==> src/rtl/board_engine.sv <==
// Sliding-tile board engine: one line per cycle move processing, LFSR tile spawn,
// and game-over/win evaluation over a registered N x N exponent grid.
module board_engine #(
    parameter int unsigned N       = 4,
    parameter int unsigned EW      = 4,
    parameter int unsigned WIN_EXP = 11,
    parameter logic [15:0] SEED    = 16'hACE1
) (
    input  logic              clk,
    input  logic              rst,
    input  logic              move_valid,
    input  logic [1:0]        move_dir,
    output logic              move_ready,
    input  logic              load_valid,
    input  logic [N*N*EW-1:0] load_board,
    output logic [N*N*EW-1:0] board_out,
    output logic [31:0]       score,
    output logic              move_done,
    output logic              moved,
    output logic              game_over,
    output logic              win
);

    localparam int unsigned CELLS = N * N;
    localparam int unsigned BW    = CELLS * EW;
    localparam int unsigned LBW   = N * EW;
    localparam int unsigned CW    = (CELLS > 1) ? $clog2(CELLS) : 1;
    localparam int unsigned LW    = (N > 1) ? $clog2(N) : 1;
    localparam logic [EW-1:0] EMAX      = '1;
    localparam logic [15:0]   LFSR_TAPS = 16'hB400;
    localparam logic [BW-1:0] RESET_BOARD =
        BW'(1) << (32'(SEED % 16'(CELLS)) * EW);

    typedef enum logic [1:0] {
        IDLE,
        LINE,
        SPAWN,
        CHECK
    } state_t;

    state_t          state_q, state_d;
    logic [BW-1:0]   board_q, board_d;
    logic [31:0]     score_q, score_d;
    logic [1:0]      dir_q, dir_d;
    logic [LW-1:0]   line_q, line_d;
    logic            changed_q, changed_d;
    logic [CW-1:0]   spawn_q, spawn_d;
    logic [15:0]     lfsr_q, lfsr_d;
    logic            done_q, done_d;
    logic            moved_q, moved_d;
    logic            over_q, over_d;
    logic            win_q, win_d;
    logic            ready_q, ready_d;

    logic [LBW-1:0]  line_in;
    logic [LBW-1:0]  line_mrg;
    logic [LBW-1:0]  line_out;
    logic [32:0]     line_acc;
    logic [EW-1:0]   mrg_e;

    // Board cell index of position pos (0 = move edge) within line ln for a direction.
    function automatic int unsigned cell_index(input logic [1:0] dir,
                                               input int unsigned ln,
                                               input int unsigned pos);
        case (dir)
            2'b00:   return ln * N + pos;
            2'b01:   return ln * N + (N - 1 - pos);
            2'b10:   return pos * N + ln;
            default: return (N - 1 - pos) * N + ln;
        endcase
    endfunction

    function automatic logic [LBW-1:0] compact(input logic [LBW-1:0] v);
        logic [LBW-1:0] r;
        int unsigned    wr;
        r  = '0;
        wr = 0;
        for (int unsigned p = 0; p < N; p++) begin
            if (v[p*EW +: EW] != '0) begin
                r[wr*EW +: EW] = v[p*EW +: EW];
                wr++;
            end
        end
        return r;
    endfunction

    // Adds 2^g to a score held in the low 32 bits, clamping at all-ones.
    function automatic logic [32:0] sat_add(input logic [32:0] acc, input logic [EW-1:0] g);
        logic [32:0] sum;
        if (32'(g) >= 32) begin
            return {1'b0, 32'hFFFF_FFFF};
        end
        sum = acc + (33'd1 << g);
        if (sum[32]) begin
            return {1'b0, 32'hFFFF_FFFF};
        end
        return sum;
    endfunction

    function automatic logic board_stuck(input logic [BW-1:0] b);
        logic        stuck;
        logic [EW-1:0] e;
        stuck = 1'b1;
        for (int unsigned r = 0; r < N; r++) begin
            for (int unsigned c = 0; c < N; c++) begin
                e = b[(r*N+c)*EW +: EW];
                if (e == '0) begin
                    stuck = 1'b0;
                end
                if (c < N - 1 && e != EMAX && e == b[(r*N+c+1)*EW +: EW]) begin
                    stuck = 1'b0;
                end
                if (r < N - 1 && e != EMAX && e == b[((r+1)*N+c)*EW +: EW]) begin
                    stuck = 1'b0;
                end
            end
        end
        return stuck;
    endfunction

    function automatic logic board_win(input logic [BW-1:0] b);
        logic hit;
        hit = 1'b0;
        for (int unsigned k = 0; k < CELLS; k++) begin
            if (32'(b[k*EW +: EW]) >= WIN_EXP) begin
                hit = 1'b1;
            end
        end
        return hit;
    endfunction

    // Gather the active line, ordered from the move edge outward.
    always_comb begin
        line_in = '0;
        for (int unsigned p = 0; p < N; p++) begin
            line_in[p*EW +: EW] = board_q[cell_index(dir_q, 32'(line_q), p)*EW +: EW];
        end
    end

    // Compact, single-pass merge from the edge (merged cell zeroes its partner), compact.
    always_comb begin
        line_mrg = compact(line_in);
        line_acc = {1'b0, score_q};
        mrg_e    = '0;
        for (int unsigned p = 0; p + 1 < N; p++) begin
            mrg_e = line_mrg[p*EW +: EW];
            if (mrg_e != '0 && mrg_e != EMAX && mrg_e == line_mrg[(p+1)*EW +: EW]) begin
                line_mrg[p*EW +: EW]     = mrg_e + EW'(1);
                line_mrg[(p+1)*EW +: EW] = '0;
                line_acc                 = sat_add(line_acc, mrg_e + EW'(1));
            end
        end
        line_out = compact(line_mrg);
    end

    always_comb begin
        state_d   = state_q;
        board_d   = board_q;
        score_d   = score_q;
        dir_d     = dir_q;
        line_d    = line_q;
        changed_d = changed_q;
        spawn_d   = spawn_q;
        lfsr_d    = lfsr_q[0] ? ((lfsr_q >> 1) ^ LFSR_TAPS) : (lfsr_q >> 1);
        done_d    = 1'b0;
        moved_d   = 1'b0;
        over_d    = over_q;
        win_d     = win_q;

        case (state_q)
            IDLE: begin
                if (load_valid) begin
                    board_d = load_board;
                    score_d = '0;
                    win_d   = 1'b0;
                    over_d  = board_stuck(load_board);
                end else if (move_valid) begin
                    dir_d     = move_dir;
                    line_d    = '0;
                    changed_d = 1'b0;
                    state_d   = LINE;
                end
            end
            LINE: begin
                for (int unsigned p = 0; p < N; p++) begin
                    board_d[cell_index(dir_q, 32'(line_q), p)*EW +: EW] = line_out[p*EW +: EW];
                end
                score_d   = line_acc[31:0];
                changed_d = changed_q | (line_out != line_in);
                if (line_q == LW'(N - 1)) begin
                    if (changed_d) begin
                        state_d = SPAWN;
                        spawn_d = CW'(lfsr_q % 16'(CELLS));
                    end else begin
                        state_d = CHECK;
                    end
                end else begin
                    line_d = line_q + LW'(1);
                end
            end
            SPAWN: begin
                // A changed board always has an empty cell, so this scan terminates.
                if (board_q[32'(spawn_q)*EW +: EW] == '0) begin
                    board_d[32'(spawn_q)*EW +: EW] = (lfsr_q[3:0] == 4'd0) ? EW'(2) : EW'(1);
                    state_d = CHECK;
                end else if (spawn_q == CW'(CELLS - 1)) begin
                    spawn_d = '0;
                end else begin
                    spawn_d = spawn_q + CW'(1);
                end
            end
            CHECK: begin
                over_d  = board_stuck(board_q);
                win_d   = win_q | board_win(board_q);
                done_d  = 1'b1;
                moved_d = changed_q;
                state_d = IDLE;
            end
            default: begin
                state_d = IDLE;
            end
        endcase

        ready_d = (state_d == IDLE);
    end

    always_ff @(posedge clk or posedge rst) begin
        if (rst) begin
            state_q   <= IDLE;
            board_q   <= RESET_BOARD;
            score_q   <= '0;
            dir_q     <= '0;
            line_q    <= '0;
            changed_q <= 1'b0;
            spawn_q   <= '0;
            lfsr_q    <= SEED;
            done_q    <= 1'b0;
            moved_q   <= 1'b0;
            over_q    <= 1'b0;
            win_q     <= 1'b0;
            ready_q   <= 1'b1;
        end else begin
            state_q   <= state_d;
            board_q   <= board_d;
            score_q   <= score_d;
            dir_q     <= dir_d;
            line_q    <= line_d;
            changed_q <= changed_d;
            spawn_q   <= spawn_d;
            lfsr_q    <= lfsr_d;
            done_q    <= done_d;
            moved_q   <= moved_d;
            over_q    <= over_d;
            win_q     <= win_d;
            ready_q   <= ready_d;
        end
    end

    assign move_ready = ready_q;
    assign board_out  = board_q;
    assign score      = score_q;
    assign move_done  = done_q;
    assign moved      = moved_q;
    assign game_over  = over_q;
    assign win        = win_q;

endmodule

==> config.mk <==
export PLATFORM = ihp-sg13g2
export DESIGN_NAME = board_engine
export DESIGN_NICKNAME = d
export VERILOG_FILES = /design/src/rtl/board_engine.sv
export SDC_FILE = /design/constraint.sdc
export NUM_CORES = 1
export LEC_CHECK = 0
export BUFFER_PORTS_ARGS = -buffer_cell sg13g2_buf_2
export CAP_MARGIN = 20
export CORE_AREA = 18 18 318 321
export CTS_BUF_LIST = sg13g2_buf_8 sg13g2_buf_16
export DETAILED_ROUTE_END_ITERATION = 6
export DIE_AREA = 0 0 336 339
export GPL_TIMING_DRIVEN = 1
export PLACE_DENSITY = 0.65
export SLEW_MARGIN = 20
export SYNTH_ARGS = -nofsm -noshare
export SYNTH_HDL_FRONTEND = slang
export SYNTH_SLANG_ARGS = --single-unit
==> constraint.sdc <==
create_clock -name clk -period 4.29 [get_ports clk]
set_input_delay 0.429 -clock clk [delete_from_list [all_inputs] [get_ports clk]]
set_output_delay 0.429 -clock clk [all_outputs]
set_load 0.03 [all_outputs]
# --- Yosys cells after proc, flatten, opt, wreduce, memory -nomap -nowiden ---
# Cells that the tools add are included.
word_totals:
  ff_bits: 128
  inputBits: 70
  out_inout_bits: 101
  elab_cells: 484
classes:
  n_addsub: 29
  magnitude_cmp: 16
  eq_ne: 100
  n_shift: 30
  mux: 179
  n_bitwise: 4
  n_reduce_logical: 113
op_table:
  columns: ["operator", "n"]
  rows:
  - ["$neg A32 Y34", 10]
  - ["$bwmux W64", 5]
  - ["$shift A4 B34 Y64 const A", 5]
  - ["$shiftx A4 B34 Y64", 5]
  - ["$shiftx A64 B33 Y4", 4]
  - ["$mux W30", 8]
  - ["$eq A4 B4 Y1", 51]
  - ["$shift A4 B34 Y16 const A", 6]
  - ["$shiftx A4 B34 Y16", 6]
  - ["$mux W33", 6]
  - ["$pmux W64 S3", 1]
  - ["$logic_not A4 Y1", 34]
  - ["$ne A4 B4 Y1 const B", 33]
  - ["$mux W32", 4]
  - ["$mux W64", 2]
  - ["$mux W1", 112]
  - ["$mux W16", 7]
  - ["$shl A1 B4 Y33 const A", 3]
  - ["$bwmux W16", 6]
  - ["$add A33 B33 Y33", 2]
  - ["$ge A4 B4 Y1 const B", 16]
  - ["$pmux W32 S2", 1]
  - ["$shiftx A64 B7 Y4", 1]
  - ["$add A30 B1 Y30 const B", 2]
  - ["other kinds (33)", 141]

# --- Depth between registers and ports, before layout ---
# Gate-level depths: netlist of run 1.
depth:
  ltp_word: 43
  mapped_depth: 46
  depth_no_buf: 26

# --- Least setup slack after synthesis of run 1 ---
# OpenSTA, ideal clock, no wires.
synth_timing:
  path_kind: "flip-flop to flip-flop"
  start: "register line_q[0]"
  end: "register score_q[7] (netlist: score[7])"
  arrival_time_ns: 4.582
  t_required_ns: 4.173
  path_slack_ns: -0.409
  stages_incl_launch_ff: 40
  n_path_buf: 13
  path_cell_list: "dfrbpq_1 buf_8 buf_16 mux2_1 a221oi_1 nor3_1 or4_1 a22oi_1 buf_8 and4_1 buf_8 o21ai_1 buf_4 a221oi_1 nand3_1 a221oi_1 buf_4 and2_2 [4 not listed] and4_1 buf_1 o21ai_1 a221oi_1 buf_1 and3_2 buf_8 o21ai_1 a221oi_1 nor2b_2 nand4_1 nor4_2 nor2b_2 buf_8 a21oi_2 buf_4 a221oi_1 a21o_1"
synth_via:
  elab_chain_cells: 31
  word_cells_on_any_way: 78
  classes_between: "17 x add/sub; 6 x eq/ne; 13 x shift; 29 x mux; 13 x reduce/logical"
synth_rtl:
  columns: ["item", "line", "rtl"]
  rows:
  - ["from (decl)", "45", "logic [LW-1:0] line_q, line_d;"]
  - ["from (signal assigned)", "247", "line_q <= line_d;"]
  - ["$add A4 B2 Y5 (on tied branches)", null, null]
  - ["$pmux W5 S3", "65", "case (dir)"]
  - ["$shiftx A64 B33 Y4", "136", "line_in[p*EW +: EW] = board_q[cell_index(dir_q, 32'(line_q), p)*EW +: EW];"]
  - ["$reduce_bool A4 Y1", "79", "if (v[p*EW +: EW] != '0) begin"]
  - ["$mux W1", "79", null]
  - ["$add A1 B1 Y2 / $neg A32 Y34 (equally long branches)", "81, 80", null]
  - ["$mux W30, or another cell as far along", "79", null]
  - ["$add A30 B1 Y30, or another cell as far along", "81", "wr++;"]
  - ["[15 not listed]", null, null]
  - ["$mux W33", "97", "return sum;"]
  - ["$mux W33", "147", "if (mrg_e != '0 && mrg_e != EMAX && mrg_e == line_mrg[(p+1)*EW +: EW]) begin"]
  - ["$add A33 B33 Y33", "93", "sum = acc + (33'd1 << g);"]
  - ["$mux W1", "94", "if (sum[32]) begin"]
  - ["$mux W1", "147", null]
  - ["$mux W32", "97", null]
  - ["$mux W32 *", "147", null]
  - ["$pmux W32 S2 *", "170", "case (state_q)"]
  - ["to (signal assigned)", "245", "score_q <= score_d;"]
  - ["to (decl)", "43", "logic [31:0] score_q, score_d;"]
# Mark *: on every way between the ends. The rest lies on a longest branch, timed or not. The select of a mux whose other input is x is not followed.
# A chain may end at the register's enable or synchronous reset.

# --- Final worst setup path of run 1 ---
layout_timing:
  start: "register dir_q[1]"
  end: "register score_q[9] (netlist: score[9])"
layout_via:
  elab_chain_cells: 31
  word_cells_on_any_way: 75
  classes_between: "11 x add/sub; 8 x eq/ne; 13 x shift; 29 x mux; 14 x reduce/logical"
layout_rtl:
  columns: ["item", "line", "rtl"]
  rows:
  - ["from (decl)", "44", "logic [1:0] dir_q, dir_d;"]
  - ["from (signal assigned)", "246", "dir_q <= dir_d;"]
  - ["$eq A2 B2 Y1, or another cell as far along", "65", null]
  - ["$pmux W5 S3", "65", null]
  - ["$shiftx A64 B33 Y4", "136", null]
  - ["$reduce_bool A4 Y1", "79", null]
  - ["$mux W1", "79", null]
  - ["$add A1 B1 Y2 / $neg A32 Y34 (equally long branches)", "81, 80", null]
  - ["$mux W30, or another cell as far along", "79", null]
  - ["$add A30 B1 Y30, or another cell as far along", "81", null]
  - ["[15 not listed]", null, null]
  - ["$mux W33", "97", null]
  - ["$mux W33", "147", null]
  - ["$add A33 B33 Y33", "93", null]
  - ["$mux W1", "94", null]
  - ["$mux W1", "147", null]
  - ["$mux W32", "97", null]
  - ["$mux W32 *", "147", null]
  - ["$pmux W32 S2 *", "170", null]
# Marked as above.

==> key figures, run 1 <==
Global route
  • First-pass GRT wire length: 226,400 um
  • Initial antenna violation count: 0
  • Metal2 Usage GRT: 0.3585
  • Routing usage on Metal3: 0.2977
  • Grt peak-use layer: Metal2
  • Vias in the first global route: 30,400
  • Global route overflow: 0
  • Total Routing Usage GR: 0.1731
  • Metal4 usage: 0.02526
  • Largest net degree at the start of global routing: 17

Synthesis
  • Post-synth top area share: 0.1562
  • Synth Instances: 3,499
  • Synthesized Nets: 3,569
  • Ys flop type: dfrbpq_1
  • Seq/Total Area, Yosys: 0.1562
  • Commonest cells post-synth: o21ai_1, buf_1, nand2_1
  • Largest cells by area after synthesis: dfrbpq_1, o21ai_1, buf_1, a21oi_1, xor2_1
  • #FFs+latches synth: 128
  • Ys Warns: 1
  • Synthesized area: 0.04015 sq mm
  • Post-synthesis cell type count: 42
  • Post-synthesis area per instance: 11.47 sq um
  • Most frequent cell after synthesis: o21ai_1
  • Cell taking the most area after synthesis: dfrbpq_1

Setup path
  • Critical Path Fanout Max: 8
  • Crit end category: flop
  • CP dominant cell by count: buf_2
  • Worst EP required: 4.45 ns
  • Critical path type: reg -> reg
  • Slowest stage cell on the critical path: nand4_1
  • CP Launch Type: flop
  • Worst EP arrival: 5.57 ns
  • Critical path's largest stage delay: 0.26 ns

Run status
  • Status: finished, violations left
  • Violated checks: fanout limit, setup timing

STA
  • Final worst slack: -1.120 ns
  • Setup TNS: -71.89 ns
  • Hold WS: 0.1928 ns
  • Final hold violations: 0
  • Slew Limit Headroom: 0.6587
  • RSZ-0062 raised after global routing: true
  • Pins over their fanout limit: 1
  • Fmax: 184.9 MHz
  • Slew at the pin with the worst max-slew slack: 0.8558 ns
  • Slew Limit Fails: 0
  • Period utilisation layout: 1.261
  • Layout Skew: 0.02458 ns
  • Final Setup Violations: 103
  • Final min period: 5.410 ns

Detailed routing
  • Final wirelength: 158,400 um
  • DRT Pass-1 Iters: 5
  • Drc violations: 0
  • Routed vias: 32,490
  • Routed vias/inst: 7.014
  • Metal3 WL: 72,720 um
  • Average wire per cell in the routed design: 34.19 um
  • Metal4 wire len: 20,500 um
  • Post-route ant nets: 0
  • WL Metal2: 59,540 um
  • Iter 0 DRT Violations: 3,625

Floorplan
  • N_taps: 0
  • Initial cell density of the core: 0.4489
  • Die span in x: 336 um
  • Die Area: 0.1139 sq mm
  • I/O Pins: 171
  • Die Ht: 339 um
  • Total core area: 0.08944 sq mm
  • Rows: 79

Final layout
  • Nets: 4,704
  • Fillers: 5,201
  • Fraction of layout cells with a size suffix above 1: 0.1509
  • Reg area: 0.006278 sq mm
  • Area Growth Syn to Fin: 28.94%
  • Multi-input gate area: 0.02824 sq mm
  • Inserted Diodes: 0
  • Post-route design area: 0.05176 sq mm

Placement
  • Dpl hpwl: 128,500 um
  • RD Place Congestion: 0.6849
  • Buffers on Ports: 170
  • Area after DPL: 0.04696 sq mm

CTS
  • CTS tree: done
  • H-tree lvl count: 5
  • Clock Latency Late Sink: 0.31 ns
  • Clock slew at reported path FFs: 0.02 ns
  • CTS Buffer Depth: 3
  • Num CTS Buffers: 49
  • Root Driver: buf_16
  • Clock sinks: 128
  • Hold Buf Count CTS: 0

Hold path
  • Hold crit path type: reg -> reg

Job
  • Max cap viols: 0
sequential cells by signal, summed over array words and instances (netlist names):
register / cells
board_out: 64
changed_q: 1
dir_q: 2
game_over: 1
lfsr_q: 16
line_q: 2
move_done: 1
move_ready: 1
moved: 1
score: 32
spawn_q: 4
state_q: 2
win: 1
stage by stage:
stage | setup WS (ns) | instances | utilization
4_1_cts | -0.6731 | 4574 | 0.5676
2_1_floorplan | -0.3183 | 3499 | -
3_3_place_gp | -1.175 | 4389 | 0.5249
3_5_place_dp | -1.143 | 4391 | 0.5250
5_1_grt | -1.286 | 4632 | 0.5787
6_report | -1.120 | 4632 | 0.5787
layer usage:
metal,up-vias,part of all wire
Metal1,14570,-
Metal2,14770,0.38
Metal3,2794,0.46
Metal4,353,0.13
Metal5,-,0.036
worst paths after layout:
kind,startpoint,endpoint,slack (ns),cells after the start
setup / recovery,dir_q[1],score[9],-1.12,40
hold / removal,lfsr_q[9],lfsr_q[8],0.19,0
setup reg to reg,dir_q[1],score[9],-1.12,40
hold reg to reg,lfsr_q[9],lfsr_q[8],0.19,0
max in group asynchronous,rst,board_out[43],2.73,6
min in group asynchronous,rst,lfsr_q[12],0.47,2
what timing repair did:
item,4_1_cts,5_1_grt
resized for setup,120,114
setup buffers,139,69
pin swaps,141,166
endpoints found under the setup margin,103,103
cell type report:
cell class	count	area share
Multi-Input combinational cell	2699	0.5456
Clock buffer	49	0.04294
Timing Repair Buffer	1657	0.2792
Inverter	99	0.01104
Sequential cell	128	0.1213
cells in the final DEF, fill, tap and decap left out, drive strengths merged, types with 53 or more instances in the layout:
cell type | Yosys | final
buf | 573 | 1706
o21ai | 396 | 396
nand2 | 310 | 310
a21oi | 277 | 277
nor2 | 259 | 259
a22oi | 173 | 173
xor2 | 161 | 161
a221oi | 136 | 136
nand3 | 129 | 129
dfrbpq | 128 | 128
a21o | 111 | 111
and2 | 111 | 111
nor4 | 101 | 101
inv | 99 | 99
xnor2 | 81 | 81
nand2b | 80 | 80
nor3 | 75 | 75
nand4 | 60 | 60
nor2b | 53 | 53
worst max-delay path: cells and delay by family (launching register included):
kind	cells	cell delay [ns]
and+or+nand+nor	9	1.28
buffers and inverters	15	1.61
DFF	1	0.24
AOI/OAI and AO/OA	16	2.15
kinds of logic after synthesis:
logic type      count (synthesis)  share of synthesized area
simple gates                 1312                     0.2920
compound gates               1093                     0.2848
buf+inv                       672                     0.1535
xor+xnor                      242                    0.08751
flops                         128                     0.1562
mux                            52                    0.02599
Power of run 1 is not shown: default switching activity piles up to over one toggle a cycle in this logic, so the estimate is an artifact.
==> run 2, diff against run 1 <==
--- a/config.mk
+++ b/config.mk
@@ -7,10 +7,10 @@
 export LEC_CHECK = 0
 export BUFFER_PORTS_ARGS = -buffer_cell sg13g2_buf_2
 export CAP_MARGIN = 20
-export CORE_AREA = 18 18 318 321
+export CORE_AREA = 18 18 334 306
 export CTS_BUF_LIST = sg13g2_buf_8 sg13g2_buf_16
 export DETAILED_ROUTE_END_ITERATION = 6
-export DIE_AREA = 0 0 336 339
+export DIE_AREA = 0 0 352 324
 export GPL_TIMING_DRIVEN = 1
 export PLACE_DENSITY = 0.65
 export SLEW_MARGIN = 20
==> constraint.sdc (replaced) <==
create_clock -name clk -period 4.29 [get_ports clk]
set_input_delay 0.429 -clock clk [delete_from_list [all_inputs] [get_ports clk]]
set_output_delay 0.429 -clock clk [all_outputs]
set_load 0.1 [all_outputs]
==> key figures, run 2 (synthesis results as in run 1) <==
Final layout
  • Area Growth Syn to Fin: 29.22%
  • Commonest cells after routing, fill and taps aside: buf_1, o21ai_1, buf_2, nand2_1, nor2_1
  • Max FFs per register: 64
  • Fraction of layout cells with a size suffix above 1: 0.1674
  • Inserted Diodes: 0
  • Most common cell after layout, fill and taps aside: buf_1
  • Nets: 4,679
  • Non-Filler Instances: 4,607

CTS
  • Root Driver: buf_16
  • Num CTS Buffers: 49
  • Hold Buf Count CTS: 0
  • Clock sinks: 128
  • Clock slew at reported path FFs: 0.02 ns
  • CTS Buffer Depth: 3
  • H-tree lvl count: 5
  • CTS tree: done
  • Clock Latency Late Sink: 0.30 ns

Placement
  • DP Worst Slack: -1.086 ns
  • Dpl hpwl: 129,200 um
  • Placed Cells: 4,339
  • RD Place Congestion: 0.6683
  • Buffers on Ports: 170

Run status
  • Status: finished, violations left
  • Violated checks: fanout limit, setup timing

Detailed routing
  • Iter 0 DRT Violations: 3,992
  • Post-route ant nets: 0
  • Routed vias/inst: 7.107
  • Final wirelength: 161,100 um
  • DRT Pass-1 Iters: 5
  • Drc violations: 0
  • Routed vias: 32,740
  • Average wire per cell in the routed design: 34.96 um

Hold path
  • Hold crit path type: reg -> reg

STA
  • Final hold violations: 0
  • Pins over their fanout limit: 1
  • Layout Skew: 0.008561 ns
  • RSZ-0062 raised after global routing: true
  • Slew Limit Headroom: 0.6544
  • Final worst slack: -0.9756 ns
  • Final min period: 5.266 ns
  • Final Setup Violations: 103
  • Slew at the pin with the worst max-slew slack: 0.8665 ns
  • Period utilisation layout: 1.227
  • Fmax: 189.9 MHz
  • Slew Limit Fails: 0

Floorplan
  • Rows: 75
  • Die Area: 0.1140 sq mm
  • I/O Pins: 171
  • Die Ht: 324 um
  • N_taps: 0
  • Initial cell density of the core: 0.4491
  • Total core area: 0.08940 sq mm
  • Die span in x: 352 um

Job
  • Max cap viols: 0

Setup path
  • Slowest stage cell on the critical path: dfrbpq_2
  • Worst EP required: 4.45 ns
  • CP Launch Type: flop
  • Crit end category: flop
  • CP dominant cell by count: a221oi_1
  • Critical path type: reg -> reg
  • Critical path's largest stage delay: 0.26 ns
  • Worst EP arrival: 5.43 ns
  • Critical Path Fanout Max: 8

Global route
  • Largest net degree at the start of global routing: 17
  • First-pass GRT wire length: 227,600 um
  • Total Routing Usage GR: 0.1739
  • Vias in the first global route: 30,080
  • Global route overflow: 0
  • Initial antenna violation count: 0
run 2: changes by cell type in the layout (fill, tap and decap cells not counted), sizes merged:
cell | previous run | this run
buf | 1706 | 1681
run 2: final timing paths:
kind                       startpoint        end  slack [ns]  cells after the start
max                         line_q[0]  score[28]       -0.98                     38
min                         lfsr_q[7]  lfsr_q[6]        0.19                      0
max reg2reg                 line_q[0]  score[28]       -0.98                     38
min reg2reg                 lfsr_q[7]  lfsr_q[6]        0.19                      0
max in group asynchronous         rst  score[10]        2.76                      6
min in group asynchronous         rst  lfsr_q[3]        0.48                      2
run 2: metrics by stage:
| step | utilization | hold slack, ns | area [sq um] | TNS, ns |
|---|---|---|---|---|
| 3_5_place_dp | 0.5178 | 0.1842 | 46290 | -78.69 |
| 3_3_place_gp | 0.5177 | 0.1854 | 46290 | -61.80 |
| 4_1_cts | 0.5610 | 0.1881 | 50160 | -36.94 |
| 6_report | 0.5803 | 0.1899 | 51880 | -65.54 |
| 2_1_floorplan | - | 0.1836 | 40510 | -13.13 |
| 5_1_grt | 0.5803 | 0.1970 | 51880 | -85.60 |
run 2: final cells by class:
type	count	area (sq um)
fillers	5166	37530
multi-input cells	2699	28480
repair buffers	1632	14320
flip-flops and latches	128	6276
clock buffers	49	2223
inverters	99	580.6
run 2: per-layer routing:
layer,routed length [um],track usage,up-vias
Metal1,-,-,14530
Metal4,20560,0.02175,375
Metal5,5888,0.01491,-
Metal3,75320,0.3089,2977
Metal2,59280,0.3530,14860
run 2: what timing repair did:
item                                   in CTS  in global routing
setup endpoints to repair                 103                103
pin swaps                                 116                209
setup buffers                             132                115
gates resized for setup                   139                202
endpoints found under the hold margin       0                  0
run 2: critical path: cells and delay by family, from the launching register on:
family	cells	cell delay, ns
AOI/OAI and AO/OA	16	2.20
buffers and inverters	12	1.35
and+or+nand+nor	9	1.15
DFF	1	0.26
xor gates and xnor gates	1	0.11
Power of run 2 is left out for the same reason.
